This run uses the IHP SG13G2 PDK with a modified .lib file. The gates' delay, capacitance and power values were changed, so the results differ from those of the original IHP SG13G2. The other PDK files (.lef, .gds, wire RC) are unchanged.

[src/rtl/lut_mux_pkg.sv]
// Shared types and helpers for the programmable mux-tree lookup table.
package lut_mux_pkg;

  typedef enum logic [1:0] {
    EMPTY = 2'd0,
    LOAD  = 2'd1,
    RUN   = 2'd2
  } state_t;

  // Table depth for a given number of select bits.
  function automatic int lut_depth(input int sel_w);
    return 1 << sel_w;
  endfunction

endpackage

[src/rtl/lut_mux_seq_if.sv]
// Config and lookup ports of lut_mux_seq. master = traffic source/sink, slave = the LUT.
interface lut_mux_seq_if #(
  parameter int SEL_W  = 3,
  parameter int DATA_W = 1
);
  logic              cfg_start;
  logic              cfg_valid;
  logic              cfg_ready;
  logic [DATA_W-1:0] cfg_data;
  logic              cfg_done;
  logic              in_valid;
  logic              in_ready;
  logic [SEL_W-1:0]  in_sel;
  logic              out_valid;
  logic [DATA_W-1:0] out_y;

  modport master (
    output cfg_start, cfg_valid, cfg_data, in_valid, in_sel,
    input  cfg_ready, cfg_done, in_ready, out_valid, out_y
  );

  modport slave (
    input  cfg_start, cfg_valid, cfg_data, in_valid, in_sel,
    output cfg_ready, cfg_done, in_ready, out_valid, out_y
  );
endinterface

[src/rtl/lut_mux_seq_mux_tree.sv]
// mux_tree_n: combinational 2:1 mux tree covering levels LVL_LO..LVL_HI-1 of a
// SEL_W-level tree. Level 0 is the leaf level; sel[0] drives the lowest level
// implemented here. Entry i of din sits at bits [i*DATA_W +: DATA_W].
module mux_tree_n #(
  parameter int SEL_W  = 3,
  parameter int DATA_W = 1,
  parameter int LVL_LO = 0,
  parameter int LVL_HI = SEL_W
) (
  input  logic [DATA_W*(1<<(SEL_W-LVL_LO))-1:0] din,
  input  logic [LVL_HI-LVL_LO-1:0]              sel,
  output logic [DATA_W*(1<<(SEL_W-LVL_HI))-1:0] dout
);

  localparam int N_LV = LVL_HI - LVL_LO;
  localparam int N_IN = 1 << (SEL_W - LVL_LO);

  for (genvar k = 0; k <= N_LV; k++) begin : g_lvl
    logic [DATA_W*(N_IN>>k)-1:0] v;
    if (k == 0) begin : g_in
      assign v = din;
    end else begin : g_mux
      for (genvar j = 0; j < (N_IN >> k); j++) begin : g_node
        assign v[j*DATA_W +: DATA_W] = sel[k-1] ? g_lvl[k-1].v[(2*j+1)*DATA_W +: DATA_W]
                                                : g_lvl[k-1].v[(2*j)*DATA_W +: DATA_W];
      end
    end
  end

  assign dout = g_lvl[N_LV].v;

endmodule

[src/rtl/lut_mux_seq.sv]
// lut_mux_seq: run-time loadable 2^SEL_W-entry lookup table with registered result.
// Optional build macro LUT_MUX_PIPE_EN adds a pipeline register after the lower
// SEL_W/2 mux levels (2-cycle lookup latency); without it latency is 1 cycle.
//
// state | meaning
// EMPTY | after reset, table zero, no lookups accepted
// LOAD  | accepting table beats in index order 0..DEPTH-1
// RUN   | table valid, accepting lookups at one per cycle
module lut_mux_seq
  import lut_mux_pkg::*;
#(
  parameter int SEL_W  = 3,
  parameter int DATA_W = 1
) (
  input logic         clk,
  input logic         rst,
  lut_mux_seq_if.slave bus
);

  localparam int DEPTH = lut_depth(SEL_W);
  localparam logic [SEL_W-1:0] LAST_IDX = SEL_W'(DEPTH - 1);

  state_t            state, state_nxt;
  logic [SEL_W-1:0]  cnt;
  logic [DATA_W-1:0] tbl [DEPTH];
  logic [DEPTH*DATA_W-1:0] tbl_flat;
  logic              cfg_ready, in_ready, cfg_done;
  logic              beat_acc, look_acc, pipe_busy;
  logic              out_valid;
  logic [DATA_W-1:0] out_y, y;

  // cfg_start always wins over a coincident beat, so a restart never writes stale data.
  assign beat_acc = cfg_ready && bus.cfg_valid && !bus.cfg_start;
  assign look_acc = in_ready && bus.in_valid;

  assign bus.cfg_ready = cfg_ready;
  assign bus.in_ready  = in_ready;
  assign bus.cfg_done  = cfg_done;
  assign bus.out_valid = out_valid;
  assign bus.out_y     = out_y;

  // State register.
  always_ff @(posedge clk or posedge rst) begin
    if (rst) state <= EMPTY;
    else     state <= state_nxt;
  end

  // Next-state and handshake readiness.
  always_comb begin
    state_nxt = state;
    cfg_ready = 1'b0;
    in_ready  = 1'b0;
    case (state)
      EMPTY: begin
        if (bus.cfg_start) state_nxt = LOAD;
      end
      LOAD: begin
        cfg_ready = !pipe_busy;
        if (!bus.cfg_start && bus.cfg_valid && !pipe_busy && cnt == LAST_IDX)
          state_nxt = RUN;
      end
      RUN: begin
        in_ready = 1'b1;
        if (bus.cfg_start) state_nxt = LOAD;
      end
      default: state_nxt = EMPTY;
    endcase
  end

  // Table storage, load counter and completion pulse.
  always_ff @(posedge clk or posedge rst) begin
    if (rst) begin
      cnt      <= '0;
      cfg_done <= 1'b0;
      for (int i = 0; i < DEPTH; i++) tbl[i] <= '0;
    end else begin
      cfg_done <= beat_acc && (cnt == LAST_IDX);
      if (bus.cfg_start) begin
        cnt <= '0;
      end else if (beat_acc) begin
        tbl[cnt] <= bus.cfg_data;
        cnt      <= cnt + 1'b1;
      end
    end
  end

  // Flatten the table for the mux tree, entry i at slice i.
  always_comb begin
    tbl_flat = '0;
    for (int i = 0; i < DEPTH; i++) tbl_flat[i*DATA_W +: DATA_W] = tbl[i];
  end

`ifdef LUT_MUX_PIPE_EN
  localparam int P_LV  = SEL_W / 2;
  localparam int MID_N = 1 << (SEL_W - P_LV);

  logic [MID_N*DATA_W-1:0] mid, mid_q;
  logic [SEL_W-P_LV-1:0]   sel_hi_q;
  logic                    mid_vld;

  if (P_LV > 0) begin : g_lo
    mux_tree_n #(.SEL_W(SEL_W), .DATA_W(DATA_W), .LVL_LO(0), .LVL_HI(P_LV)) u_tree_lo (
      .din  (tbl_flat),
      .sel  (bus.in_sel[P_LV-1:0]),
      .dout (mid)
    );
  end else begin : g_nolo
    assign mid = tbl_flat;
  end

  mux_tree_n #(.SEL_W(SEL_W), .DATA_W(DATA_W), .LVL_LO(P_LV), .LVL_HI(SEL_W)) u_tree_hi (
    .din  (mid_q),
    .sel  (sel_hi_q),
    .dout (y)
  );

  // A lookup sitting in the mid register holds off table writes until it drains.
  assign pipe_busy = mid_vld;

  // Two-stage lookup pipeline: partial mux result, then final registered result.
  always_ff @(posedge clk or posedge rst) begin
    if (rst) begin
      mid_q     <= '0;
      sel_hi_q  <= '0;
      mid_vld   <= 1'b0;
      out_valid <= 1'b0;
      out_y     <= '0;
    end else begin
      mid_vld   <= look_acc;
      out_valid <= mid_vld;
      if (look_acc) begin
        mid_q    <= mid;
        sel_hi_q <= bus.in_sel[SEL_W-1:P_LV];
      end
      if (mid_vld) out_y <= y;
    end
  end
`else
  mux_tree_n #(.SEL_W(SEL_W), .DATA_W(DATA_W), .LVL_LO(0), .LVL_HI(SEL_W)) u_tree (
    .din  (tbl_flat),
    .sel  (bus.in_sel),
    .dout (y)
  );

  assign pipe_busy = 1'b0;

  // Single-cycle registered lookup result; out_y holds between requests.
  always_ff @(posedge clk or posedge rst) begin
    if (rst) begin
      out_valid <= 1'b0;
      out_y     <= '0;
    end else begin
      out_valid <= look_acc;
      if (look_acc) out_y <= y;
    end
  end
`endif

endmodule

[src/flat_wrapper.sv]
// flat-port wrapper written by rule: the top's interface ports become plain ports
module lut_mux_seq_flat import lut_mux_pkg::*;
#(
  parameter int SEL_W  = 3,
  parameter int DATA_W = 1
)
  (clk, rst, bus_cfg_start, bus_cfg_valid, bus_cfg_data, bus_in_valid, bus_in_sel, bus_cfg_ready, bus_cfg_done, bus_in_ready, bus_out_valid, bus_out_y);
  lut_mux_seq_if #(.SEL_W(SEL_W), .DATA_W(DATA_W)) bus_i ();
  input logic clk;
  input logic rst;
  input wire logic [$bits(bus_i.cfg_start)-1:0] bus_cfg_start;
  input wire logic [$bits(bus_i.cfg_valid)-1:0] bus_cfg_valid;
  input wire logic [$bits(bus_i.cfg_data)-1:0] bus_cfg_data;
  input wire logic [$bits(bus_i.in_valid)-1:0] bus_in_valid;
  input wire logic [$bits(bus_i.in_sel)-1:0] bus_in_sel;
  output wire logic [$bits(bus_i.cfg_ready)-1:0] bus_cfg_ready;
  output wire logic [$bits(bus_i.cfg_done)-1:0] bus_cfg_done;
  output wire logic [$bits(bus_i.in_ready)-1:0] bus_in_ready;
  output wire logic [$bits(bus_i.out_valid)-1:0] bus_out_valid;
  output wire logic [$bits(bus_i.out_y)-1:0] bus_out_y;
  assign bus_i.cfg_start = bus_cfg_start;
  assign bus_i.cfg_valid = bus_cfg_valid;
  assign bus_i.cfg_data = bus_cfg_data;
  assign bus_i.in_valid = bus_in_valid;
  assign bus_i.in_sel = bus_in_sel;
  assign bus_cfg_ready = bus_i.cfg_ready;
  assign bus_cfg_done = bus_i.cfg_done;
  assign bus_in_ready = bus_i.in_ready;
  assign bus_out_valid = bus_i.out_valid;
  assign bus_out_y = bus_i.out_y;
  lut_mux_seq #(.SEL_W(SEL_W), .DATA_W(DATA_W)) u_core (.clk(clk), .rst(rst), .bus(bus_i));
endmodule
[config.mk]
export PLATFORM = ihp-sg13g2
export DESIGN_NAME = lut_mux_seq_flat
export DESIGN_NICKNAME = d
export VERILOG_FILES = /design/src/rtl/lut_mux_pkg.sv /design/src/rtl/lut_mux_seq_if.sv /design/src/rtl/lut_mux_seq_mux_tree.sv /design/src/rtl/lut_mux_seq.sv /design/src/flat_wrapper.sv
export SDC_FILE = /design/constraint.sdc
export NUM_CORES = 1
export LEC_CHECK = 0
export BUFFER_PORTS_ARGS = -buffer_cell sg13g2_buf_2
export CELL_PAD_IN_SITES_DETAIL_PLACEMENT = 1
export CELL_PAD_IN_SITES_GLOBAL_PLACEMENT = 2
export CORE_AREA = 25 25 88 91
export CTS_CLUSTER_SIZE = 6
export DETAILED_ROUTE_END_ITERATION = 7
export DIE_AREA = 0 0 113 116
export GPL_TIMING_DRIVEN = 1
export LIB_FILES = /design/modified/sg13g2_stdcell_typ_1p20V_25C.lib
export PLACE_DENSITY = 0.76
export SLEW_MARGIN = 30
export SYNTH_ARGS = -nofsm -noshare
export SYNTH_HDL_FRONTEND = slang
export SYNTH_SLANG_ARGS = --single-unit
[constraint.sdc]
create_clock -name clk -period 1 [get_ports clk]
set_input_delay 0 -clock clk [delete_from_list [all_inputs] [get_ports clk]]
set_output_delay 0 -clock clk [all_outputs]
set_load 0.03 [all_outputs]
[ihp-sg13g2_excerpts/config.mk]
# Excerpt of ihp-sg13g2/config.mk
# The design's config.mk overrides what is set with ?=.
export DONT_USE_CELLS += \
sg13g2_lgcp_1 \
sg13g2_sighold \
sg13g2_slgcp_1 \
sg13g2_dfrbp_2
export IO_PLACER_V ?= Metal2
export IO_PLACER_H ?= Metal3
export CORE_MARGIN ?= 17.5
export PLACE_DENSITY ?= 0.65
export MIN_ROUTING_LAYER    ?= Metal2
export MAX_ROUTING_LAYER    ?= Metal5
[ihp-sg13g2_excerpts/tech.lef]
# Excerpt of ihp-sg13g2/lef/sg13g2_tech.lef
LAYER Metal1
  TYPE ROUTING ;
  DIRECTION HORIZONTAL ;
  PITCH 0.42 ;
  WIDTH 0.16 ;
END Metal1
LAYER Metal2
  TYPE ROUTING ;
  DIRECTION VERTICAL ;
  PITCH 0.48 ;
  WIDTH 0.20 ;
END Metal2
LAYER Metal3
  TYPE ROUTING ;
  DIRECTION HORIZONTAL ;
  PITCH 0.42 ;
  WIDTH 0.20 ;
END Metal3
LAYER Metal4
  TYPE ROUTING ;
  DIRECTION VERTICAL ;
  PITCH 0.48 ;
  WIDTH 0.20 ;
END Metal4
LAYER Metal5
  TYPE ROUTING ;
  DIRECTION HORIZONTAL ;
  PITCH 0.42 ;
  WIDTH 0.20 ;
END Metal5
# Excerpt of ihp-sg13g2/lef/sg13g2_stdcell.lef
SITE CoreSite
  CLASS CORE ;
  SIZE 0.48 BY 3.78 ;
END CoreSite
[ihp-sg13g2_excerpts/setRC.tcl]
# Excerpt of ihp-sg13g2/setRC.tcl
# kohm/um and pF/um, for estimates until the routed wires are extracted.
set_layer_rc -layer Metal2 -resistance 2.53519E-03 -capacitance 1.69121E-04
set_layer_rc -layer Metal3 -resistance 1.54329E-03 -capacitance 1.82832E-04
set_layer_rc -layer Metal4 -resistance 6.31424E-04 -capacitance 1.66454E-04
set_layer_rc -layer Metal5 -resistance 6.84051E-04 -capacitance 8.57431E-05
set_wire_rc -signal -resistance 2.07259E-03 -capacitance 1.73072E-04
set_wire_rc -clock -resistance 2.48603E-03 -capacitance 1.44812E-04
[ihp-sg13g2_excerpts/modified/cells.lib]
/* modified .lib (not the original values) */
/* Excerpt of the modified library that the flow read. Cells: for some kinds of gate, the type with
   the most total area after synthesis (run 1). Some cells of the worst setup path after layout (run
   1) are included. Delay tables are given for some arcs of that path, cut to the rows and columns
   near its slews and loads. Of an arc's conditions, only those that set its delay on the path are
   kept. Further tables are examples, with their first few index points only. Other cells,
   attributes and tables are omitted. */
/* /design/modified/sg13g2_stdcell_typ_1p20V_25C.lib (modified) */
library (sg13g2_stdcell_typ_1p20V_25C) {
  delay_model : table_lookup;
  capacitive_load_unit (1,pf);
  leakage_power_unit : "1pW";
  time_unit : "1ns";
  voltage_unit : "1V";
  nom_voltage : 1.2;
  power_lut_template (POWER_7x7ds1) {
    variable_1 : input_transition_time;
    variable_2 : total_output_net_capacitance;
  }
  lu_table_template (TIMING_DELAY_7x7ds1) {
    variable_1 : input_net_transition;
    variable_2 : total_output_net_capacitance;
  }
  power_lut_template (passive_POWER_7x1ds1) {
    variable_1 : input_transition_time;
  }
  cell (sg13g2_a21oi_1) {
    area : 9.072;
    cell_leakage_power : 267.876;
    pin (Y) {
      direction : "output";
      function : "!((A1*A2)+B1)";
      timing () {
        related_pin : "A1";
        timing_sense : negative_unate;
        timing_type : combinational;
        cell_rise (TIMING_DELAY_7x7ds1) {
          index_1 ("0.0186, 0.0966, 0.174");
          index_2 ("0.001, 0.0234");
          values ( \
            "0.0318989, 0.121518", \
            "0.0494005, 0.14359", \
            "0.0589809, 0.162147" \
          );
        }
      }
    }
    pin (A1) {
      direction : "input";
      capacitance : 0.00346601;
      rise_capacitance : 0.00343381;
      fall_capacitance : 0.00349821;
    }
    pin (A2) {
      direction : "input";
      capacitance : 0.00350691;
      rise_capacitance : 0.00356019;
      fall_capacitance : 0.00345363;
    }
    pin (B1) {
      direction : "input";
      capacitance : 0.00331003;
      rise_capacitance : 0.00339112;
      fall_capacitance : 0.00322896;
    }
  }
  cell (sg13g2_and2_1) {
    area : 9.072;
    cell_leakage_power : 214.672;
    pin (X) {
      direction : "output";
      function : "(A*B)";
    }
    pin (A) {
      direction : "input";
      capacitance : 0.00340703;
      rise_capacitance : 0.00340946;
      fall_capacitance : 0.00340459;
    }
    pin (B) {
      direction : "input";
      capacitance : 0.0033984;
      rise_capacitance : 0.00346993;
      fall_capacitance : 0.00332687;
    }
  }
  cell (sg13g2_and3_1) {
    area : 12.7008;
    pin (X) {
      direction : "output";
      function : "(A*B*C)";
      timing () {
        related_pin : "C";
        timing_sense : positive_unate;
        timing_type : combinational;
        cell_rise (TIMING_DELAY_7x7ds1) {
          index_1 ("0.0966, 0.174");
          index_2 ("0.001, 0.0234");
          values ( \
            "0.10428, 0.164329", \
            "0.120695, 0.181896" \
          );
        }
      }
    }
    pin (A) {
      direction : "input";
      capacitance : 0.00339786;
      rise_capacitance : 0.00338832;
      fall_capacitance : 0.00340739;
    }
    pin (B) {
      direction : "input";
      capacitance : 0.00336931;
      rise_capacitance : 0.00342575;
      fall_capacitance : 0.00331287;
    }
    pin (C) {
      direction : "input";
      capacitance : 0.00338012;
      rise_capacitance : 0.00345266;
      fall_capacitance : 0.00330759;
    }
  }
  cell (sg13g2_dfrbpq_1) {
    area : 48.9888;
    cell_leakage_power : 964.875;
    pin (Q) {
      direction : "output";
      function : "IQ";
      timing () {
        related_pin : "CLK";
        timing_sense : non_unate;
        timing_type : rising_edge;
        cell_rise (TIMING_DELAY_7x7ds1) {
          index_1 ("0.0186, 0.0966");
          index_2 ("0.0234, 0.039");
          values ( \
            "0.210478, 0.251628", \
            "0.246717, 0.287977" \
          );
        }
      }
    }
    pin (CLK) {
      direction : "input";
      capacitance : 0.00282507;
      rise_capacitance : 0.00302874;
      fall_capacitance : 0.00258746;
      internal_power () {
        rise_power (passive_POWER_7x1ds1) {
          index_1 ("0.0186, 0.0966, 0.174");
          values ( \
            "0.00618621, 0.00596988, 0.00598466" \
          );
        }
      }
    }
    pin (D) {
      direction : "input";
      capacitance : 0.00144801;
      rise_capacitance : 0.00143772;
      fall_capacitance : 0.00145831;
    }
    pin (RESET_B) {
      direction : "input";
      capacitance : 0.00518839;
      rise_capacitance : 0.00519852;
      fall_capacitance : 0.00517995;
    }
    ff (IQ,IQN) {
      clear : "RESET_B'";
      clocked_on : "CLK";
      next_state : "D";
    }
  }
  cell (sg13g2_inv_1) {
    area : 5.4432;
    cell_leakage_power : 83.7943;
    pin (Y) {
      direction : "output";
      function : "!(A)";
      timing () {
        related_pin : "A";
        timing_sense : negative_unate;
        timing_type : combinational;
        cell_rise (TIMING_DELAY_7x7ds1) {
          index_1 ("0.0186, 0.0966, 0.174");
          index_2 ("0.001, 0.0234, 0.039");
          values ( \
            "0.0154235, 0.0636727, 0.0961028", \
            "0.0298751, 0.0955342, 0.129256", \
            "0.0370945, 0.120773, 0.158428" \
          );
        }
      }
    }
    pin (A) {
      direction : "input";
      capacitance : 0.00321154;
      rise_capacitance : 0.0032695;
      fall_capacitance : 0.0031536;
    }
  }
  cell (sg13g2_mux2_1) {
    area : 18.144;
    cell_leakage_power : 465.581;
    pin (X) {
      direction : "output";
      function : "(!S*A0)+(S*A1)";
      timing () {
        related_pin : "S";
        timing_sense : negative_unate;
        timing_type : combinational;
        when : "(A0 * !A1)";
        cell_fall (TIMING_DELAY_7x7ds1) {
          index_1 ("0.0186, 0.0966");
          index_2 ("0.001, 0.0234");
          values ( \
            "0.0859363, 0.126904", \
            "0.106635, 0.147558" \
          );
        }
      }
      internal_power () {
        related_pin : "S";
        rise_power (POWER_7x7ds1) {
          index_1 ("0.0186, 0.0966");
          index_2 ("0.001, 0.0234, 0.039");
          values ( \
            "0.00753372, 0.00784962, 0.00787244", \
            "0.00745791, 0.00775779, 0.00780626" \
          );
        }
      }
    }
    pin (A0) {
      direction : "input";
      capacitance : 0.00297519;
      rise_capacitance : 0.00302062;
      fall_capacitance : 0.00292975;
    }
    pin (A1) {
      direction : "input";
      capacitance : 0.00308653;
      rise_capacitance : 0.00313178;
      fall_capacitance : 0.00304128;
    }
    pin (S) {
      direction : "input";
      capacitance : 0.00540383;
      rise_capacitance : 0.00545335;
      fall_capacitance : 0.00535431;
    }
  }
  cell (sg13g2_nand3b_1) {
    area : 12.7008;
    cell_leakage_power : 166.81;
    pin (Y) {
      direction : "output";
      function : "!(!A_N*B*C)";
      timing () {
        related_pin : "C";
        timing_sense : negative_unate;
        timing_type : combinational;
        cell_fall (TIMING_DELAY_7x7ds1) {
          index_1 ("0.0966, 0.174, 0.3294");
          index_2 ("0.001, 0.0234");
          values ( \
            "0.0502808, 0.133901", \
            "0.0601387, 0.149287", \
            "0.0738987, 0.175746" \
          );
        }
      }
      internal_power () {
        related_pin : "C";
        rise_power (POWER_7x7ds1) {
          index_1 ("0.0186, 0.0966");
          index_2 ("0.001, 0.0234");
          values ( \
            "0.00229701, 0.00231299", \
            "0.00210499, 0.00221546" \
          );
        }
      }
    }
    pin (A_N) {
      direction : "input";
      capacitance : 0.00326716;
      rise_capacitance : 0.0033112;
      fall_capacitance : 0.00322311;
    }
    pin (B) {
      direction : "input";
      capacitance : 0.00437044;
      rise_capacitance : 0.00452582;
      fall_capacitance : 0.00421505;
    }
    pin (C) {
      direction : "input";
      capacitance : 0.00439506;
      rise_capacitance : 0.00457339;
      fall_capacitance : 0.00421674;
    }
  }
  cell (sg13g2_nor3_2) {
    area : 16.3296;
    cell_leakage_power : 412.276;
    pin (Y) {
      direction : "output";
      function : "!(A+B+C)";
      timing () {
        related_pin : "C";
        timing_sense : negative_unate;
        timing_type : combinational;
        cell_rise (TIMING_DELAY_7x7ds1) {
          index_1 ("0.0186, 0.0966, 0.174, 0.3294");
          index_2 ("0.001, 0.0468");
          values ( \
            "0.0305566, 0.167327", \
            "0.0458881, 0.186674", \
            "0.0553021, 0.206876", \
            "0.0682361, 0.246053" \
          );
        }
      }
    }
    pin (A) {
      direction : "input";
      capacitance : 0.00645085;
      rise_capacitance : 0.00637718;
      fall_capacitance : 0.00652453;
    }
    pin (B) {
      direction : "input";
      capacitance : 0.00644202;
      rise_capacitance : 0.00644017;
      fall_capacitance : 0.00644385;
    }
    pin (C) {
      direction : "input";
      capacitance : 0.00624047;
      rise_capacitance : 0.00643233;
      fall_capacitance : 0.0060486;
    }
  }
  cell (sg13g2_or2_2) {
    area : 10.8864;
    cell_leakage_power : 233.685;
    pin (X) {
      direction : "output";
      function : "(A+B)";
      timing () {
        related_pin : "A";
        timing_sense : positive_unate;
        timing_type : combinational;
        cell_rise (TIMING_DELAY_7x7ds1) {
          index_1 ("0.0186, 0.0966, 0.174");
          index_2 ("0.001, 0.0468");
          values ( \
            "0.0599197, 0.124368", \
            "0.0973098, 0.16245", \
            "0.122852, 0.189921" \
          );
        }
      }
    }
    pin (A) {
      direction : "input";
      capacitance : 0.00356133;
      rise_capacitance : 0.00354434;
      fall_capacitance : 0.00357834;
    }
    pin (B) {
      direction : "input";
      capacitance : 0.00331126;
      rise_capacitance : 0.00338724;
      fall_capacitance : 0.00323527;
    }
  }
  cell (sg13g2_xnor2_1) {
    area : 14.5152;
    cell_leakage_power : 389.534;
    pin (Y) {
      direction : "output";
      function : "!(A^B)";
      timing () {
        related_pin : "A";
        timing_sense : non_unate;
        timing_type : combinational;
        cell_rise (TIMING_DELAY_7x7ds1) {
          index_1 ("0.0186, 0.0966");
          index_2 ("0.001, 0.0234");
          values ( \
            "0.0391652, 0.134219", \
            "0.0589952, 0.15738" \
          );
        }
      }
    }
    pin (A) {
      direction : "input";
      capacitance : 0.00539692;
      rise_capacitance : 0.00542878;
      fall_capacitance : 0.00536506;
    }
    pin (B) {
      direction : "input";
      capacitance : 0.00488478;
      rise_capacitance : 0.00490523;
      fall_capacitance : 0.00486433;
    }
  }
}
# results with the modified .lib
Word-level counts from Yosys, hierarchy flattened
Cells that the tools add are included.
{ "op_classes": {"n_addsub": 1, "n_lt_le_gt_ge": 2, "n_eq_ne": 5, "n_mux": 17, "bitwise": 2, "reduce_logical": 13} }
{ "op_table": {"columns": ["cell", "count"], "rows": [
  ["$mux W1", 10],
  ["$bwmux W8", 1],
  ["$logic_and A1 B1 Y1", 7],
  ["$mux W3", 2],
  ["$ge A4 B4 Y1 const B", 1],
  ["$lt A4 B1 Y1 const B", 1],
  ["$mux W2", 2],
  ["$ne A2 B1 Y1 const B", 2],
  ["$not A3 Y4", 1],
  ["$pmux W2 S2", 1],
  ["$reduce_and A2 Y1", 2],
  ["$add A3 B1 Y3 const B", 1],
  ["$demux W1 S3", 1],
  ["$eq A3 B3 Y1 const B", 1],
  ["$eq A2 B1 Y1 const B", 1],
  ["$eq A2 B2 Y1 const B", 1],
  ["$logic_not A2 Y1", 1],
  ["$reduce_bool A2 Y1", 1],
  ["$reduce_or A2 Y1", 1],
  ["$logic_not A1 Y1", 1],
  ["$not A1 Y1", 1]
]} }
{ "totals": {"register_bits": 16, "wordCells": 53} }

Depth between registers and ports, before layout
Gate-level depths: netlist (run 1).
{ "logic_depth": {"word_depth": 6, "ltp_mapped": 4, "mapped_depth_nobuf": 4} }

Hierarchy
A second synthesis (run 1) with hierarchy kept.
{ "hier_totals": {"hier_cells": 62, "hier_area_um2": 1404.3} }
{ "modules_own_cells": {"columns": ["mod", "n_inst", "cells_per_inst", "area_per_inst_um2", "seq_area_each_um2"], "rows": [
  ["lut_mux_seq", 1, 59, 1310.0, 783.8],
  ["mux_tree_n", 1, 3, 94.3, 0.0]
]} }

Worst setup path before layout (run 1)
No wires, ideal clock.
{ "synth_timing": {"kind": "flip-flop to flip-flop", "startpoint": "register u_core.state[0]", "endpoint": "register u_core.tbl[4] (netlist bit)", "setup_time_ns": 0.112, "arrival_ns": 0.599, "required_ns": 0.888, "slack_ns": 0.289, "stages_incl_launch_ff": 5, "path_buffers": 0, "period_less_slack_ns": 0.711, "cell_sequence": "dfrbpq_1 nand3b_1 nor3_2 and2_1 mux2_1"} }
{ "synth_via": {"elab_chain_len": 5} }
{ "synth_rtl": {"columns": ["element", "line_no", "rtl"], "rows": [
  ["start, declared", "lut_mux_seq.sv:23", "state_t state, state_nxt;"],
  ["start signal, assigned", "lut_mux_seq.sv:45", "else state <= state_nxt;"],
  ["$eq A2 B1 Y1", "lut_mux_seq.sv:53", "case (state)"],
  ["$mux W1", "lut_mux_seq.sv:53", null],
  ["$logic_and A1 B1 Y1 (2 in a row)", "lut_mux_seq.sv:33", "assign beat_acc = cfg_ready && bus.cfg_valid && !bus.cfg_start;"],
  ["$reduce_and A2 Y1 (no line)", null, null],
  ["end signal, assigned by index", "lut_mux_seq.sv:81", "tbl[cnt] <= bus.cfg_data;"],
  ["end, declared", "lut_mux_seq.sv:25", "logic [DATA_W-1:0] tbl [DEPTH];"]
]} }
Every way passes these cells.
A chain may end at the register's enable or synchronous reset.

Worst setup path after layout (run 1)
{ "layout_timing": {"startpoint": "register u_core.state[0]", "endpoint": "register u_core.tbl[1] (netlist bit)"} }
Same word-level chain as after synthesis.

The excerpt's cells in the synthesized netlist (run 1)
{ "synth_cell_usage": {"columns": ["lib_cell", "count", "total_area_um2"], "rows": [
  ["dfrbpq_1", 16, 783.8],
  ["mux2_1", 13, 235.9],
  ["nand3b_1", 3, 38.1],
  ["a21oi_1", 4, 36.3],
  ["nor3_2", 2, 32.7],
  ["xnor2_1", 2, 29.0],
  ["inv_1", 4, 21.8],
  ["and2_1", 2, 18.1],
  ["and3_1", 1, 12.7],
  ["or2_2", 1, 10.9],
  ["types not in the excerpt (7)", 14, 145.2],
  ["all cells", 62, 1364.4]
]} }

Worst setup path after layout (run 1), arc by arc
Loads are pin plus wire capacitance. Wire resistance can move a delay away from a plain table lookup.
{ "layout_launch": {"kind": "flip-flop to flip-flop", "launch_clk_at_ns": 0.1022} }
{ "layout_path_arcs": {"columns": ["lib_cell", "pins", "edges", "input_wire_delay_ns", "input_slew_ns", "load_cap_pF", "cell_delay_ns"], "rows": [
  ["dfrbpq_1", "CLK to Q", "rise to rise", 0.0000, 0.0297, 0.0271, 0.2252],
  ["nand3b_1", "C to Y", "rise to fall", 0.0003, 0.1099, 0.0202, 0.1243],
  ["nor3_2", "C to Y", "fall to rise", 0.0001, 0.1118, 0.0240, 0.1193],
  ["and3_1", "C to X", "rise to rise", 0.0003, 0.1230, 0.0061, 0.1236],
  ["mux2_1", "S to X", "rise to fall", 0.0001, 0.0357, 0.0037, 0.0955]
]} }
{ "layout_capture": {"arrival_ns": 0.7909, "required_ns": 0.9948, "slack_ns": 0.2038} }

# results with the modified .lib
==> metrics.txt, run 1 <==
# TYPE chip_impl_metric gauge
chip_impl_info{name="min_delay_endpoint",value="u_core.state[1]"} 1
chip_impl_metric{name="htree_levels",unit=""} 2
chip_impl_info{name="run_status",value="complete, no violations"} 1
chip_impl_metric{name="ys_types",unit=""} 17
chip_impl_metric{name="synth_nets",unit=""} 71
chip_impl_info{name="worstHoldPathType",value="in2reg"} 1
chip_impl_metric{name="worst_slack",unit="ps"} 204
chip_impl_metric{name="p_seq_share",unit="%"} 65.2
chip_impl_metric{name="power.switching_fraction",unit="%"} 25.5
chip_impl_metric{name="seq_area_frac_synth",unit="%"} 57.4
chip_impl_metric{name="remaining_drc_errors",unit=""} 0
chip_impl_metric{name="die_height",unit="microns"} 116
chip_impl_metric{name="cts_buffers",unit=""} 5
chip_impl_metric{name="overflow_after_grt",unit=""} 0
chip_impl_metric{name="die_area",unit="sq um"} 13100
chip_impl_metric{name="grt_pass1_vias",unit=""} 562
chip_impl_metric{name="fmaxAchievable",unit="GHz"} 1.26
chip_impl_metric{name="register_area",unit="sq um"} 784
chip_impl_metric{name="fanout_violations",unit=""} 0
chip_impl_metric{name="fin_crit_sh",unit="%"} 79.6
chip_impl_metric{name="drive_gt1_share",unit="%"} 25.6
chip_impl_metric{name="worstMarginPinSlew",unit="ps"} 143
chip_impl_metric{name="routed-wl-metal4",unit="microns"} 10
chip_impl_info{name="critPathCaptureType",value="register"} 1
chip_impl_info{name="critical_path.reg2reg.endpoint",value="u_core.tbl[1]"} 1
chip_impl_metric{name="wl_per_cell",unit="microns"} 27.6
chip_impl_metric{name="p_sw",unit="W"} 0.000211
chip_impl_metric{name="syn_avg_cell_area",unit="sq um"} 22.0
chip_impl_metric{name="via_count_normalized_by_instance_count",unit=""} 5.99
chip_impl_info{name="cts_tree",value="done"} 1
chip_impl_metric{name="postCtsSetupBuffers",unit=""} 0
chip_impl_info{name="post-synth-top-area-cell",value="sg13g2_dfrbpq_1"} 1
chip_impl_metric{name="start_util",unit="%"} 34.0
chip_impl_metric{name="postCtsHoldBufs",unit=""} 0
chip_impl_metric{name="placement.io_buffers",unit=""} 13
chip_impl_metric{name="slew_headroom",unit="%"} 94.3
chip_impl_metric{name="drt_pre_antenna_iters",unit=""} 3
chip_impl_metric{name="detailedPlace.worstSlack",unit="ps"} 214
chip_impl_metric{name="cellLeakagePower",unit="nW"} 333
chip_impl_metric{name="tap_cells",unit=""} 0
chip_impl_metric{name="p_int",unit="W"} 0.000614
chip_impl_metric{name="drv_cap",unit=""} 0
chip_impl_metric{name="finalWorstPathRequiredPeriod",unit="ps"} 796
chip_impl_metric{name="drt-initial-drc-count",unit=""} 51
chip_impl_metric{name="clock_sink_count",unit=""} 16
chip_impl_metric{name="worst_r2r_path_depth",unit=""} 4
chip_impl_metric{name="final_util",unit="%"} 38.5
chip_impl_metric{name="final_setup_skew",unit="ps"} 4.21
chip_impl_metric{name="via_count",unit=""} 491
chip_impl_metric{name="top_level_ports",unit=""} 14
chip_impl_metric{name="layout.filler_cells",unit=""} 275
chip_impl_info{name="worst_hold_path_startpoint",value="bus_cfg_start"} 1
chip_impl_metric{name="hold_viol_final",unit=""} 0
chip_impl_metric{name="vdd.ir_drop.worst",unit="V"} 0.00126
chip_impl_info{name="worstReg2RegStart",value="u_core.state[0]"} 1
chip_impl_metric{name="power_density",unit="nW/um^2"} 535
chip_impl_metric{name="place_hpwl",unit="microns"} 1810
chip_impl_info{name="criticalPathCategory",value="reg2reg"} 1
chip_impl_metric{name="timing.reg2reg.setup_slack",unit="ps"} 200
chip_impl_metric{name="clk_latency_worst_skew_pair",unit="ps"} 100
chip_impl_metric{name="ys_warn_count",unit=""} 1
chip_impl_info{name="grt_setup_unrepaired",value="false"} 1
chip_impl_metric{name="place.gp.congestion",unit=""} 0.484
chip_impl_metric{name="synth-seq-cells",unit=""} 16
chip_impl_info{name="yosys-top-cells-area",value="sg13g2_dfrbpq_1 (57%), sg13g2_mux2_1 (17%), sg13g2_mux4_1 (2.8%)"} 1
chip_impl_metric{name="clk_pin_slew_worst_paths",unit="ps"} 30
chip_impl_metric{name="final_net_count",unit=""} 93
chip_impl_metric{name="antenna_left",unit=""} 0
chip_impl_metric{name="metal2Wirelength",unit="microns"} 1410
chip_impl_metric{name="worst_hold_path.num_cells",unit=""} 2
chip_impl_metric{name="grt_start_max_net_pins",unit=""} 9
chip_impl_metric{name="final-setup-viol-count",unit=""} 0
chip_impl_metric{name="metal3RoutedLength",unit="microns"} 847
chip_impl_metric{name="core",unit="sq um"} 4010
chip_impl_metric{name="antenna_found_initial",unit=""} 0
chip_impl_info{name="worstSetupStartpointType",value="register"} 1
chip_impl_metric{name="setup-tns-final",unit="ps"} 0
chip_impl_metric{name="synth_cells",unit=""} 62
chip_impl_metric{name="worstPathMaxFanout",unit=""} 5
chip_impl_metric{name="required",unit="ps"} 990
chip_impl_info{name="dr.max_layer_used",value="Metal4"} 1
chip_impl_metric{name="synth_area",unit="sq um"} 1360
chip_impl_metric{name="num_antenna_cells",unit=""} 0
chip_impl_metric{name="grt_first_pass_wirelength",unit="microns"} 3850
chip_impl_metric{name="layout-area-overhead-vs-synth",unit="%"} 13.0
chip_impl_metric{name="netlist.area_leader.share",unit="%"} 57.4
chip_impl_metric{name="grt_use_total",unit="%"} 2.87
chip_impl_metric{name="multi_input_comb_area",unit="sq um"} 559
chip_impl_info{name="cts-root-buf",value="sg13g2_buf_2"} 1
chip_impl_metric{name="clock_power_share",unit="%"} 24.4
chip_impl_metric{name="cts-root-to-sink-buffers",unit=""} 2
chip_impl_metric{name="p_comb_share",unit="%"} 10.5
chip_impl_metric{name="placement_rows",unit=""} 17
chip_impl_metric{name="routed_wirelength",unit="microns"} 2260
chip_impl_metric{name="cts-resized-gates",unit=""} 0
chip_impl_metric{name="final-max-slew-violation-count",unit=""} 0
chip_impl_metric{name="dieWidth",unit="microns"} 113
chip_impl_metric{name="crit_arrival",unit="ps"} 790
==> how the worst max path moves through the flow <==
| stage | from | end | slack (ps) | cells after the start |
|---|---|---|---|---|
| 6_report | u_core.state[0] | u_core.tbl[1] | 200 | 4 |
| 5_1_grt | u_core.state[0] | u_core.tbl[1] | 130 | 4 |
| 3_3_place_gp | u_core.cnt[2] | u_core.tbl[0] | 250 | 4 |
| 3_5_place_dp | u_core.state[0] | u_core.tbl[1] | 210 | 4 |
| 2_1_floorplan | u_core.state[0] | u_core.tbl[4] | 290 | 4 |
| 4_1_cts | u_core.state[0] | u_core.tbl[1] | 200 | 4 |
==> flip-flops by register name, indices dropped and copies added (netlist names) <==
| register | flops |
|---|---|
| u_core.bus.out_y | 1 |
| u_core.bus.cfg_done | 1 |
| u_core.cnt | 3 |
| u_core.bus.out_valid | 1 |
| u_core.state | 2 |
| u_core.tbl | 8 |
==> cell usage in the layout, fill, tap and decap left out, types with 3 or more instances in the layout <==
| cell | synthesis | final |
|---|---|---|
| sg13g2_buf_2 | 0 | 18 |
| sg13g2_inv_1 | 4 | 4 |
| sg13g2_nand2_1 | 3 | 3 |
| sg13g2_nand3b_1 | 3 | 3 |
| sg13g2_dfrbpq_1 | 16 | 16 |
| sg13g2_a21oi_1 | 4 | 4 |
| sg13g2_mux2_1 | 13 | 13 |
| sg13g2_nor2_1 | 4 | 4 |
==> cell usage after synthesis <==
cell type / number
sg13g2_dfrbpq_1: 16
sg13g2_mux2_1: 13
sg13g2_a21oi_1: 4
sg13g2_inv_1: 4
sg13g2_nor2_1: 4
sg13g2_nand2_1: 3
sg13g2_nand3b_1: 3
sg13g2_and2_1: 2
sg13g2_nand2b_1: 2
sg13g2_nor2b_1: 2
sg13g2_nor3_2: 2
sg13g2_xnor2_1: 2
sg13g2_and3_1: 1
sg13g2_mux4_1: 1
sg13g2_nand4_1: 1
sg13g2_or2_1: 1
sg13g2_or2_2: 1
==> worst max-delay path, stage by stage (launching register included) <==
cell and delay (ps):
sg13g2_dfrbpq_1 230, sg13g2_nand3b_1 120, sg13g2_nor3_2 120, sg13g2_and3_1 120, sg13g2_mux2_1 100
==> routing by layer <==
metal	track usage [%]	vias to the layer above
Metal2	8.23	218
Metal3	3.72	4
Metal4	0	0
Metal1	-	269
Metal5	0	-
==> stage by stage <==
| step | power [W] | instance area [sq um] | hold WS [ps] | instances |
|---|---|---|---|---|
| after floorplan | 0.000596 | 1360 | 44.5 | 62 |
| after global placement | 0.000626 | 1500 | 124 | 77 |
| final | 0.000825 | 1540 | 14.9 | 82 |
| after global routing | 0.000886 | 1540 | 10.7 | 82 |
| after detailed placement | 0.000631 | 1500 | 127 | 77 |
| after CTS | 0.000840 | 1540 | 11.5 | 82 |
==> logic make-up after synthesis <==
kind of cell           Yosys count  synth area share, %
buffers and inverters            4                 1.60
XOR/XNOR                         2                 2.13
AND/OR/NAND/NOR                 22                 16.1
multiplexers                    14                 20.1
flip-flops                      16                 57.4
AO/OA/AOI/OAI                    4                 2.66
==> layout make-up <==
class	instances	area share, %
Sequential cell	16	50.8
Multi-Input combinational cell	42	36.2
Timing Repair Buffer	15	8.59
Clock buffer	5	2.94
Inverter	4	1.41
==> power by group through the flow <==
stage               Combinational, W  Sequential [W]  Clock [W]
floorplan                  0.0000613        0.000535          0
detailed placement         0.0000880        0.000543          0
global placement           0.0000854        0.000541          0
global route               0.0000982        0.000542   0.000246
finish                     0.0000863        0.000538   0.000201
CTS                        0.0000882        0.000538   0.000214
No activity file was read; power rests on OpenSTA's default activity.
==> run 2, diff against run 1 <==
Clock period 1 ns to 0.8 ns, I/O delays scaled along.
# results with the modified .lib
==> run 2 against run 1 <==
Against the previous run: combinational power increased by 32%; fmax grew 6.8%; routed wire length shrank 4.0%; first-iteration DRC count decreased by 24%; core utilization increased by 1.1 points; non-clock buffer count grew 6; sequential cell count unchanged; critical endpoint is now u_core.tbl[2]; largest cell class unchanged.
==> metrics.txt, run 2 (synthesis gave the netlist of run 1 again) <==
# TYPE chip_impl_metric gauge
chip_impl_metric{name="cellLeakagePower",unit="nW"} 329
chip_impl_metric{name="clock_sink_count",unit=""} 16
chip_impl_metric{name="worst_slack",unit="ps"} 54.8
chip_impl_metric{name="grt_first_pass_wirelength",unit="microns"} 3410
chip_impl_metric{name="fin_total_pwr",unit="W"} 0.00102
chip_impl_metric{name="routed_wirelength",unit="microns"} 2170
chip_impl_metric{name="tap_cells",unit=""} 0
chip_impl_metric{name="worstPathMaxFanout",unit=""} 4
chip_impl_metric{name="dieWidth",unit="microns"} 113
chip_impl_info{name="run_status",value="complete, no violations"} 1
chip_impl_metric{name="htree_levels",unit=""} 2
chip_impl_metric{name="antenna_left",unit=""} 0
chip_impl_metric{name="power.switching_fraction",unit="%"} 24.8
chip_impl_metric{name="largest_register_ffs",unit=""} 8
chip_impl_info{name="reg.largest.list",value="u_core.tbl (8), u_core.cnt (3), u_core.state (2)"} 1
chip_impl_metric{name="setup-tns-final",unit="ps"} 0
chip_impl_info{name="largest_register",value="u_core.tbl"} 1
chip_impl_metric{name="worstMarginPinSlew",unit="ps"} 118
chip_impl_metric{name="p_int",unit="W"} 0.000769
chip_impl_metric{name="finalWorstPathRequiredPeriod",unit="ps"} 745
chip_impl_metric{name="cts-root-to-sink-buffers",unit=""} 2
chip_impl_metric{name="layout.filler_cells",unit=""} 270
chip_impl_info{name="layout_common_cells",value="sg13g2_buf_2 (18), sg13g2_dfrbpq_1 (16), sg13g2_mux2_1 (13)"} 1
chip_impl_metric{name="place.gp.congestion",unit=""} 0.484
chip_impl_metric{name="start_util",unit="%"} 34.0
chip_impl_info{name="layout_commonest_cell",value="sg13g2_buf_2"} 1
chip_impl_metric{name="clock_power_share",unit="%"} 23.5
chip_impl_metric{name="cts-resized-gates",unit=""} 0
chip_impl_metric{name="antenna_found_initial",unit=""} 0
chip_impl_info{name="worstSetupStartpointType",value="register"} 1
chip_impl_metric{name="placement.io_buffers",unit=""} 13
chip_impl_metric{name="final-max-slew-violation-count",unit=""} 0
chip_impl_metric{name="slew_headroom",unit="%"} 95.3
chip_impl_metric{name="die_area",unit="sq um"} 13100
chip_impl_metric{name="core",unit="sq um"} 4010
chip_impl_metric{name="clk_latency_worst_skew_pair",unit="ps"} 100
chip_impl_info{name="cts_tree",value="done"} 1
chip_impl_metric{name="crit_arrival",unit="ps"} 740
chip_impl_metric{name="p_sw",unit="W"} 0.000253
chip_impl_info{name="grt_setup_unrepaired",value="false"} 1
chip_impl_info{name="cts-root-buf",value="sg13g2_buf_2"} 1
chip_impl_metric{name="register_area",unit="sq um"} 784
chip_impl_metric{name="cts_buffers",unit=""} 5
chip_impl_info{name="worstHoldPathType",value="in2reg"} 1
chip_impl_metric{name="drt-initial-drc-count",unit=""} 39
chip_impl_metric{name="grt_start_max_net_pins",unit=""} 9
chip_impl_metric{name="drv_cap",unit=""} 0
chip_impl_metric{name="layout-area-overhead-vs-synth",unit="%"} 16.2
chip_impl_metric{name="detailedPlace.worstSlack",unit="ps"} 53.4
chip_impl_metric{name="final-setup-viol-count",unit=""} 0
chip_impl_metric{name="vdd.ir_drop.worst",unit="V"} 0.00172
chip_impl_metric{name="placement_rows",unit=""} 17
chip_impl_metric{name="via_count",unit=""} 484
chip_impl_metric{name="top_level_ports",unit=""} 14
chip_impl_metric{name="drive_gt1_share",unit="%"} 23.9
chip_impl_metric{name="clk_pin_slew_worst_paths",unit="ps"} 30
chip_impl_metric{name="grt_pass1_vias",unit=""} 550
chip_impl_metric{name="final_setup_skew",unit="ps"} 3.91
chip_impl_metric{name="multi_input_comb_area",unit="sq um"} 559
chip_impl_metric{name="via_count_normalized_by_instance_count",unit=""} 5.50
chip_impl_metric{name="remaining_drc_errors",unit=""} 0
chip_impl_metric{name="p_seq_share",unit="%"} 65.4
chip_impl_metric{name="fin_crit_sh",unit="%"} 93.1
chip_impl_metric{name="fanout_violations",unit=""} 0
chip_impl_metric{name="postCtsHoldBufs",unit=""} 0
chip_impl_metric{name="drt_pre_antenna_iters",unit=""} 3
chip_impl_metric{name="required",unit="ps"} 790
chip_impl_metric{name="p_comb_share",unit="%"} 11.1
chip_impl_metric{name="grt_use_total",unit="%"} 2.51
chip_impl_metric{name="wl_per_cell",unit="microns"} 24.7
chip_impl_metric{name="power_density",unit="nW/um^2"} 645
chip_impl_metric{name="die_height",unit="microns"} 116
chip_impl_info{name="criticalPathCategory",value="reg2reg"} 1
chip_impl_metric{name="overflow_after_grt",unit=""} 0
chip_impl_info{name="critPathCaptureType",value="register"} 1
chip_impl_metric{name="hold_viol_final",unit=""} 0
chip_impl_metric{name="final_net_count",unit=""} 99
chip_impl_metric{name="place_hpwl",unit="microns"} 1780
chip_impl_metric{name="fmaxAchievable",unit="GHz"} 1.34
chip_impl_metric{name="num_antenna_cells",unit=""} 0
## run 2: cell count changes in the layout (fill, tap and decap cells not counted), sizes merged
cell	previous run	this run
buf	20	26
## run 2: stage by stage
step	utilization (%)	hold slack, ps	std cells	cell area [sq um]
detailed placement	38.1	126	81	1530
global route	39.5	14.4	88	1590
global placement	38.1	125	81	1530
CTS	39.2	16.8	86	1570
finish	39.5	18.9	88	1590
floorplan	-	44.5	62	1360
## run 2: layout make-up
class,instances,area share (%)
clock buffers,5,2.86
flip-flops and latches,16,49.4
repair buffers,21,11.1
inverters,4,1.37
multi-input cells,42,35.2
## run 2: per-layer routing
layer | global-route usage, % | routed length (microns) | up-vias
Metal5 | 0 | 0 | -
Metal4 | 0 | 18 | 0
Metal3 | 3.30 | 782 | 4
Metal2 | 7.14 | 1370 | 201
Metal1 | - | - | 279
## run 2: power by group through the flow
stage | logic (W) | registers [W] | clock network, W
after floorplan | 0.0000766 | 0.000668 | 0
after global placement | 0.000112 | 0.000673 | 0
after detailed placement | 0.000114 | 0.000674 | 0
after CTS | 0.000114 | 0.000670 | 0.000251
after global routing | 0.000127 | 0.000675 | 0.000280
final | 0.000114 | 0.000669 | 0.000241
## run 2: repair_timing
item,in CTS,in global routing
endpoints found under the setup margin,0,2
hold endpoints to repair,0,0
setup buffers,0,2
## run 2: worst max-delay path, cell delays in order, from the launching register on
cell and delay (ps):
sg13g2_dfrbpq_1 190, sg13g2_nand3b_1 130, sg13g2_nor3_2 110, sg13g2_buf_1 60, sg13g2_nand3b_1 60, sg13g2_mux2_1 80
## run 2: worst paths after layout
check / from / endpoint / slack, ps / depth (start not counted)
max in group asynchronous: rst / u_core.tbl[3] / 570 / 3
hold reg to reg: u_core.tbl[3] / u_core.tbl[3] / 260 / 1
setup reg to reg: u_core.state[1] / u_core.tbl[2] / 50 / 5
hold / removal: bus_cfg_start / u_core.cnt[1] / 20 / 2
setup / recovery: u_core.state[1] / u_core.tbl[2] / 50 / 5
min in group asynchronous: rst / u_core.bus.cfg_done / 80 / 2
